### src/rtl/multicycle_control_fsm.sv
`default_nettype none
// ============================================================================
// Module      : multicycle_control_fsm
// Description : Main control FSM for a multi-cycle RV32I core. Sequences each
//               instruction through IF/ID/EX/MEM/WB, drives the datapath
//               strobes and mux selects, handshakes with variable-latency
//               memory via mem_ready and counts retired instructions.
//               Optional macro ECALL_HALT_EN: ECALL with halt_cond=1 halts
//               the core (sticky is_halted) instead of acting as a NOP.
// Revision    : 1.0 - initial release
// ============================================================================
module multicycle_control_fsm #(
    parameter int CNT_W = 32
) (
    input  logic             clk,
    input  logic             reset_n,
    input  logic [6:0]       opcode,
    input  logic             mem_ready,
    input  logic             bcond,
    input  logic             halt_cond,
    output logic             pc_write,
    output logic             pc_source,
    output logic             i_or_d,
    output logic             mem_read,
    output logic             mem_write,
    output logic             ir_write,
    output logic             reg_write,
    output logic [1:0]       wb_sel,
    output logic [1:0]       alu_src_a,
    output logic [1:0]       alu_src_b,
    output logic             ALU_op_sig,
    output logic             is_halted,
    output logic [CNT_W-1:0] instr_retired
);

    localparam logic [2:0] S_IF   = 3'd0;
    localparam logic [2:0] S_ID   = 3'd1;
    localparam logic [2:0] S_EX   = 3'd2;
    localparam logic [2:0] S_MEM  = 3'd3;
    localparam logic [2:0] S_WB   = 3'd4;
    localparam logic [2:0] S_HALT = 3'd5;

    localparam logic [6:0] OP_R     = 7'b0110011;
    localparam logic [6:0] OP_I     = 7'b0010011;
    localparam logic [6:0] OP_LOAD  = 7'b0000011;
    localparam logic [6:0] OP_STORE = 7'b0100011;
    localparam logic [6:0] OP_BR    = 7'b1100011;
    localparam logic [6:0] OP_JAL   = 7'b1101111;
    localparam logic [6:0] OP_JALR  = 7'b1100111;
    localparam logic [6:0] OP_ECALL = 7'b1110011;

    logic [2:0]       r_state;
    logic [2:0]       w_next_state;
    logic             w_retire;
    logic [CNT_W-1:0] r_count;

    // Next-state and output decode from current state, opcode and handshakes
    always_comb begin
        w_next_state = r_state;
        pc_write     = 1'b0;
        pc_source    = 1'b0;
        i_or_d       = 1'b0;
        mem_read     = 1'b0;
        mem_write    = 1'b0;
        ir_write     = 1'b0;
        reg_write    = 1'b0;
        wb_sel       = 2'b00;
        alu_src_a    = 2'b00;
        alu_src_b    = 2'b00;
        ALU_op_sig   = 1'b0;
        case (r_state)
            S_IF: begin
                // PC+4 is computed here; PC and IR commit on the same cycle
                mem_read  = 1'b1;
                alu_src_b = 2'b01;
                ir_write  = mem_ready;
                pc_write  = mem_ready;
                if (mem_ready) w_next_state = S_ID;
            end
            S_ID: begin
                // Speculative branch target old_pc+imm lands in ALUOut
                alu_src_a = 2'b01;
                alu_src_b = 2'b10;
                case (opcode)
                    OP_R, OP_I, OP_LOAD, OP_STORE,
                    OP_BR, OP_JAL, OP_JALR: w_next_state = S_EX;
`ifdef ECALL_HALT_EN
                    OP_ECALL: w_next_state = halt_cond ? S_HALT : S_IF;
`endif
                    default:  w_next_state = S_IF;
                endcase
            end
            S_EX: begin
                w_next_state = S_IF;
                case (opcode)
                    OP_R: begin
                        alu_src_a    = 2'b10;
                        ALU_op_sig   = 1'b1;
                        w_next_state = S_WB;
                    end
                    OP_I: begin
                        alu_src_a    = 2'b10;
                        alu_src_b    = 2'b10;
                        ALU_op_sig   = 1'b1;
                        w_next_state = S_WB;
                    end
                    OP_LOAD, OP_STORE: begin
                        alu_src_a    = 2'b10;
                        alu_src_b    = 2'b10;
                        ALU_op_sig   = 1'b1;
                        w_next_state = S_MEM;
                    end
                    OP_BR: begin
                        alu_src_a  = 2'b10;
                        ALU_op_sig = 1'b1;
                        pc_write   = bcond;
                        pc_source  = 1'b1;
                    end
                    OP_JAL, OP_JALR: begin
                        // Link (old PC+4) is written while the ALU forms the target
                        alu_src_a = (opcode == OP_JALR) ? 2'b10 : 2'b01;
                        alu_src_b = 2'b10;
                        reg_write = 1'b1;
                        wb_sel    = 2'b10;
                        pc_write  = 1'b1;
                    end
                    default: ;
                endcase
            end
            S_MEM: begin
                i_or_d    = 1'b1;
                mem_read  = (opcode == OP_LOAD);
                mem_write = (opcode == OP_STORE);
                if (mem_ready)
                    w_next_state = (opcode == OP_LOAD) ? S_WB : S_IF;
            end
            S_WB: begin
                reg_write    = 1'b1;
                wb_sel       = (opcode == OP_LOAD) ? 2'b01 : 2'b00;
                w_next_state = S_IF;
            end
            S_HALT: w_next_state = S_HALT;
            default: w_next_state = S_IF;
        endcase
        // Strobes must not leak while reset is held, even though IF asserts them
        if (!reset_n) begin
            pc_write  = 1'b0;
            ir_write  = 1'b0;
            reg_write = 1'b0;
            mem_read  = 1'b0;
            mem_write = 1'b0;
        end
    end

    // An instruction retires whenever a datapath state hands back to IF
    assign w_retire = (w_next_state == S_IF) &&
                      (r_state inside {S_ID, S_EX, S_MEM, S_WB});

    // State register
    always_ff @(posedge clk or negedge reset_n) begin
        if (!reset_n) r_state <= S_IF;
        else          r_state <= w_next_state;
    end

    // Retired-instruction counter, wraps naturally at 2^CNT_W
    always_ff @(posedge clk or negedge reset_n) begin
        if (!reset_n)      r_count <= '0;
        else if (w_retire) r_count <= r_count + CNT_W'(1);
    end

    assign instr_retired = r_count;

`ifdef ECALL_HALT_EN
    logic r_halted;

    // Sticky halt flag, cleared only by reset
    always_ff @(posedge clk or negedge reset_n) begin
        if (!reset_n)                    r_halted <= 1'b0;
        else if (w_next_state == S_HALT) r_halted <= 1'b1;
    end

    assign is_halted = r_halted;
`else
    logic w_unused_halt_cond;
    assign w_unused_halt_cond = halt_cond;
    assign is_halted          = 1'b0;
`endif

endmodule
`default_nettype wire

### config.mk
export PLATFORM = ihp-sg13g2
export DESIGN_NAME = multicycle_control_fsm
export DESIGN_NICKNAME = d
export VERILOG_FILES = /design/src/rtl/multicycle_control_fsm.sv
export SDC_FILE = /design/constraint.sdc
export NUM_CORES = 1
export LEC_CHECK = 0
export BUFFER_PORTS_ARGS = -buffer_cell sg13g2_buf_2
export CAP_MARGIN = 20
export CORE_UTILIZATION = 45
export CTS_BUF_LIST = sg13g2_buf_8
export DETAILED_ROUTE_END_ITERATION = 10
export PLACE_DENSITY = 0.7
export SYNTH_ARGS = -nofsm -noshare
export SYNTH_HDL_FRONTEND = slang
export SYNTH_SLANG_ARGS = --single-unit
### constraint.sdc
create_clock -name clk -period 4.1 [get_ports clk]
set_input_delay 0.82 -clock clk [delete_from_list [all_inputs] [get_ports clk]]
set_output_delay 0.82 -clock clk [all_outputs]
set_load 0.005 [all_outputs]
# Word-level counts from Yosys, hierarchy flattened
# Index checks and enable logic that the tools add are counted.
[totals]
inputBits = 12
ff_bits = 35
elab_cells = 56
[classes]
n_eq_ne = 12
add_sub_neg = 1
muxes = 31
reduce_logical = 10
[ops]
columns = ["op", "count"]
rows = [
  ["$add A32 B1 Y32 const B", 1],
  ["$eq A7 B7 Y1 const B", 3],
  ["$pmux W3 S5", 1],
  ["$eq A7 B6 Y1 const B", 2],
  ["$mux W1", 14],
  ["$pmux W2 S2", 3],
  ["$reduce_or A5 Y1", 2],
  ["$mux W3", 3],
  ["$mux W2", 4],
  ["$pmux W1 S2", 4],
  ["$eq A7 B2 Y1 const B", 1],
  ["$eq A7 B5 Y1 const B", 1],
  ["$reduce_or A7 Y1", 1],
  ["$eq A3 B2 Y1 const B", 2],
  ["$eq A3 B3 Y1 const B", 2],
  ["$logic_not A3 Y1", 2],
  ["$pmux W2 S3", 1],
  ["$pmux W3 S2", 1],
  ["$reduce_or A2 Y1", 3],
  ["$reduce_bool A4 Y1", 1],
  ["$eq A3 B1 Y1 const B", 1],
  ["$logic_and A1 B1 Y1", 1],
]

# Logic depth before layout (Yosys ltp)
# Gate-level depths: netlist of the first run.
[depth]
word_depth = 6
mapped_depth = 9

# Worst setup path after synthesis of the first run
# OpenSTA, ideal clock, no wires.
[synth_timing]
path_type = "input -> output"
from = "input port opcode[0]"
to = "output port mem_read"
t_required_ps = 3280
path_slack_ps = 1783
t_arrival_ps = 1497
stages = 6
cell_sequence = "nand2_1 > nor3_1 > nand2b_1 > nor3_1 > a21oi_1 > nor2_1"
[synth_between]
elab_chain_len = 3
[synth_lines]
columns = ["element", "line", "text"]
rows = [
  ["start: declaration", "17", "input logic [6:0] opcode,"],
  ["$eq A7 B2 Y1", "132", "mem_read = (opcode == OP_LOAD);"],
  ["$pmux W1 S2", "71", "case (r_state)"],
  ["$mux W1", "146", "if (!reset_n) begin"],
  ["end: declaration", "24", "output logic mem_read,"],
]
# Every way passes these cells.

# Worst setup path after layout of the first run
# Ends and elaborated chain as after synthesis.

==> metrics.yaml, run 1 <==
synthesis:
  synth.distinct_cells: 29
  synth_seq_cells: 35
  ys.flop_type: "dfrbpq_1"
  yosysMostFrequentCell: "dfrbpq_1"
  ys_warn_count: 1
  ys_top_cells_by_count: "dfrbpq_1 (35), xor2_1 (26), nor3_1 (22)"
  synthesis.area_um2: 3580
  syn_avg_cell_area_um2: 16.8
  synth_cells: 213
  synth_area_leaders: "dfrbpq_1 (48%), xor2_1 (11%), nor3_1 (5.6%), nor4_1 (3.7%), nand2_1 (3.2%)"
  synth_top_area_share_pct: 47.9
  postSynthNetCount: 225
  synth_top_cell_by_area: "dfrbpq_1"
  yosysSeqAreaShare_pct: 47.9
cts:
  postCtsSetupBuffers: 0
  clock-sinks: 35
  clock_latency_ps: 170
  cts_tree: "built"
  cts.clk_slew.worst_paths_ps: 30
  ctsResizeCount: 0
  cts_buffer_depth: 2
  htreeDepth: 3
  root_buffer: "buf_8"
  postCtsHoldBufs: 0
  cts_buffers: 9
job:
  maxCapViolCount: 0
power_and_ir_drop:
  comb_power_share_pct: 10.4
  p_int_uw: 717
  clkPwrFrac_pct: 29.4
  switching_share_pct: 18.7
  p_switching_uw: 165
  p_leak_uw: 0.231
  cellPowerDensity_nw_per_um2: 202
  seq_power_share_pct: 60.2
  peakVddDrop_uv: 1750
detailed_routing:
  wl_per_cell_um: 23.3
  wl_metal2_mm: 4.03
  drc_errors: 0
  wl_metal3_mm: 2.63
  drt_iter0_markers: 78
  antenna_left: 0
  top_layer: "Metal4"
  wl_mm: 6.71
  dr.pass1.iters: 4
  wl_metal4_um: 50
  via_per_inst: 5.82
  routed-via-count: 1675
layout:
  final_layout_size_suffix_gt1_share_pct: 25.0
  diodes: 0
  areaGrowthSynthToFinish_pct: 21.8
  fin_nets: 297
sta:
  setup_viol: 0
  rsz0062_at_grt: "false"
  period_share_pct: 63.7
  max_freq_mhz: 383
  slew_headroom_pct: 87.5
  finalSetupTns_ps: 0
  period_minus_slack_ps: 2610
  drv_slew: 0
  drv_fanout: 0
  finClkSkew_ps: 2.79
  hold_violations: 0
  tightest_slew_ps: 313
  hold_ws_ps: 282
die:
  nWellTaps: 0
  coreArea_um2: 7720
  die_x_um: 124
  start_util_pct: 46.3
  design.portCount: 59
  die_h_um: 124
  die-area_um2: 15400
  row_count: 23
placed_design:
  dpl.hpwl_mm: 5.20
  gp_congestion: 0.469
  io_buffers: 56
setup_path:
  crit_slowest_cell: "nor3_1"
  crit_type: "input port to primary output"
  cp-start-kind: "input port"
  crit_chain: "buf_2, nand2_1, nor3_1, nand2b_1, nor3_1, a21oi_1, nor2_1, buf_2"
  critical-path-max-stage-delay_ps: 230
  reg2regPathDepth: 10
  critPathArrivalTime_ps: 1790
  reg2reg_setup_slack_ps: 2280
  critPathMaxFanout: 5
  required_ps: 3280
  rr_endpoint: "instr_retired[31]"
  r2r_start: "r_state[0]"
  endpoint_kind: "primary output"
run_status:
  status: "finished, final reports clean"
worst_hold_path:
  worstHoldEndpoint: "instr_retired[8]"
  min_from: "instr_retired[8]"
  min_path_cells: 1
  hold_path_class: "flop to flop"
global_route:
  overflow: 0
  grt_pass1_vias: 1754
  grt_usage_pct: 6.37
  antenna_found_initial: 0
  grt_max_degree: 9
  grt_pass1_wl_mm: 11.0
-- worst max-delay path: cells and delay by family --
family / cells / cell delay (ps)
AND/OR/NAND/NOR: 5 / 730
buffers and inverters: 2 / 140
AO/OA/AOI/OAI: 1 / 110
-- area by class of cell --
class	count	area [um^2]
Fill cell	429	3360
Sequential cell	35	1710
Multi-Input combinational cell	154	1700
Timing Repair Buffer	73	631
Clock buffer	9	212
Inverter	11	59.9
Clock inverter	5	27.2
Tie cell	1	7.26
-- power by group through the flow --
stage | Combinational, uW | Clock, uW | Sequential, uW
2_1_floorplan | 46.6 | 0 | 530
3_3_place_gp | 91.7 | 0 | 534
3_5_place_dp | 93.0 | 0 | 536
4_1_cts | 93.4 | 264 | 532
5_1_grt | 104 | 281 | 537
6_report | 91.7 | 259 | 531
-- cells by family (layout without fill, tap and decap cells) --
| logic type | count (synthesis) | after routing | share of synthesized area [%] |
|---|---|---|---|
| compound gates | 18 | 18 | 4.97 |
| xor+xnor | 33 | 33 | 13.4 |
| buf+inv | 23 | 98 | 4.21 |
| flops | 35 | 35 | 47.9 |
| other cells | 1 | 1 | 0.203 |
| simple gates | 103 | 103 | 29.3 |
-- worst max path at each step --
| stage | from | to | slack, ps | cells after the start |
|---|---|---|---|---|
| floorplan | opcode[0] | mem_read | 1780 | 6 |
| global placement | opcode[0] | mem_read | 1470 | 8 |
| detailed placement | opcode[0] | mem_read | 1500 | 8 |
| CTS | opcode[0] | mem_read | 1490 | 8 |
| global route | opcode[0] | mem_read | 1370 | 8 |
| finish | opcode[0] | mem_read | 1490 | 8 |
-- registers in the layout (all words and copies together) (netlist names) --
register	cells
instr_retired	32
r_state	3
-- routing by layer --
metal / vias up / track usage, %
Metal1: 923 / -
Metal2: 737 / 17.6
Metal3: 15 / 8.99
Metal4: 0 / 0
Metal5: - / 0
-- metrics by stage --
stage                     util [%]  cells  instance area [um^2]  setup slack (ps)  power (uW)
after global placement        53.3    274                  4120              1470         626
final                         56.4    288                  4360              1490         882
after detailed placement      53.3    274                  4120              1500         629
after floorplan                  -    213                  3580              1780         577
after global routing          56.4    288                  4360              1370         921
after CTS                     56.4    288                  4360              1490         889
-- placed cells by master (no fill, tap or decap), drive strengths merged, types with 2 or more instances in the layout --
master / netlist / routed
nand4: 5 / 5
inv: 11 / 16
a21o: 2 / 2
xnor2: 7 / 7
buf: 12 / 82
nor2b: 5 / 5
and4: 7 / 7
and3: 5 / 5
or2: 2 / 2
nand3: 9 / 9
nand2: 17 / 17
nor3: 23 / 23
a21oi: 8 / 8
o21ai: 6 / 6
nor4: 16 / 16
nand2b: 3 / 3
and2: 4 / 4
xor2: 26 / 26
dfrbpq: 35 / 35
nor2: 6 / 6
Note: power is estimated with default switching activity, not from simulation.
==> run 2: changes to the inputs <==
clock period = 2.7 ns   (was 4.1 ns; I/O delays follow)
==> metrics.yaml, run 2 (synthesis results as in run 1) <==
cts:
  clock_latency_ps: 170
  root_buffer: "buf_8"
  cts_tree: "built"
  cts_buffer_depth: 2
  clock-sinks: 35
  htreeDepth: 3
  postCtsSetupBuffers: 0
  cts_buffers: 9
  ctsResizeCount: 0
  postCtsHoldBufs: 0
  cts.clk_slew.worst_paths_ps: 20
die:
  die-area_um2: 15400
  die_x_um: 124
  start_util_pct: 46.3
  nWellTaps: 0
  die_h_um: 124
  row_count: 23
  design.portCount: 59
  coreArea_um2: 7720
layout:
  fillers: 421
  diodes: 0
  final_layout_size_suffix_gt1_share_pct: 25.3
  fin_nets: 298
  instances_no_fill: 289
  final_core_util_pct: 56.5
  final_cell_mix: "buf_2 (57), dfrbpq_1 (35), xor2_1 (26)"
  final_common_cell: "buf_2"
  largest_reg_flops: 32
  areaGrowthSynthToFinish_pct: 22.1
setup_path:
  reg2regPathDepth: 7
  rr_endpoint: "instr_retired[21]"
  reg2reg_setup_slack_ps: 1120
  critPathArrivalTime_ps: 1510
  cp-startpoint: "opcode[0]"
  r2r_start: "instr_retired[3]"
  critical_path.endpoint: "mem_read"
  required_ps: 2160
  endpoint_kind: "primary output"
  critPathMaxFanout: 5
  cp-start-kind: "input port"
  crit_type: "input port to primary output"
worst_hold_path:
  hold_path_class: "flop to flop"
detailed_routing:
  drc_errors: 0
  wl_metal2_mm: 4.11
  wl_metal4_um: 49
  wl_per_cell_um: 23.5
  wl_metal3_mm: 2.65
  via_per_inst: 5.74
  antenna_left: 0
  drt_iter0_markers: 137
  dr.pass1.iters: 4
  routed-via-count: 1660
  wl_mm: 6.81
global_route:
  antenna_found_initial: 0
  grt_pass1_vias: 1728
  grt_pass1_wl_mm: 10.8
  grt_max_degree: 9
  grt_usage_pct: 6.25
  overflow: 0
sta:
  drv_fanout: 0
  period_share_pct: 76.1
  period_minus_slack_ps: 2050
  finClkSkew_ps: 3.01
  finalSetupTns_ps: 0
  slew_headroom_pct: 85.9
  drv_slew: 0
  hold_violations: 0
  setup_viol: 0
  rsz0062_at_grt: "false"
  tightest_slew_ps: 354
  max_freq_mhz: 487
power_and_ir_drop:
  p_switching_uw: 253
  p_int_uw: 1090
  seq_power_share_pct: 60.2
  comb_power_share_pct: 10.4
  peakVddDrop_uv: 2690
  switching_share_pct: 18.9
  cellPowerDensity_nw_per_um2: 308
  p_leak_uw: 0.234
  clkPwrFrac_pct: 29.3
job:
  maxCapViolCount: 0
placed_design:
  dp.cells: 275
  io_buffers: 56
  gp_congestion: 0.469
  dpl.hpwl_mm: 5.35
run_status:
  status: "finished, final reports clean"
## run 2: changes by cell type in the layout (fill, tap and decap cells not counted)
cell   delta
buf_2     +1
## run 2: final cells by class
| class | instances | area [um^2] | area share [%] |
|---|---|---|---|
| flip-flops and latches | 35 | 1710 | 39.3 |
| multi-input cells | 154 | 1700 | 39.0 |
| repair buffers | 74 | 640 | 14.7 |
| clock buffers | 9 | 212 | 4.86 |
| inverters | 11 | 59.9 | 1.37 |
| clock inverters | 5 | 27.2 | 0.623 |
| tie cells | 1 | 7.26 | 0.166 |
## run 2: worst min-delay path by stage
stage / slack (ps) / end / from / cells past startpoint
after CTS: 280 / instr_retired[31] / instr_retired[31] / 1
after global routing: 300 / instr_retired[14] / instr_retired[14] / 1
after floorplan: 260 / instr_retired[31] / instr_retired[31] / 1
final: 280 / instr_retired[31] / instr_retired[31] / 1
after detailed placement: 280 / instr_retired[31] / instr_retired[31] / 1
after global placement: 260 / instr_retired[31] / instr_retired[31] / 1
## run 2: critical path: stages
cell	delay, ps
buf_2	50
nand2_1	80
nor3_1	240
nand2b_1	160
nor3_1	190
a21oi_1	100
nor2_1	70
buf_2	90
## run 2: per-layer routing
metal,global-route usage (%),part of all wire (%)
Metal5,0,0
Metal4,0,0.72
Metal3,8.53,39
Metal2,17.7,60
## run 2: power by group through the flow
stage | clock network (uW) | logic [uW] | registers [uW]
floorplan | 0 | 70.7 | 805
global placement | 0 | 140 | 812
detailed placement | 0 | 142 | 815
CTS | 400 | 143 | 809
global route | 422 | 156 | 816
finish | 394 | 140 | 809
## run 2: metrics by stage
step	total power (uW)	hold slack (ps)	cell area, um^2	setup slack, ps
final	1340	282	4370	647
after global routing	1390	300	4370	517
after CTS	1350	285	4370	655
after detailed placement	957	277	4130	626
after global placement	952	265	4130	612
after floorplan	876	264	3580	943
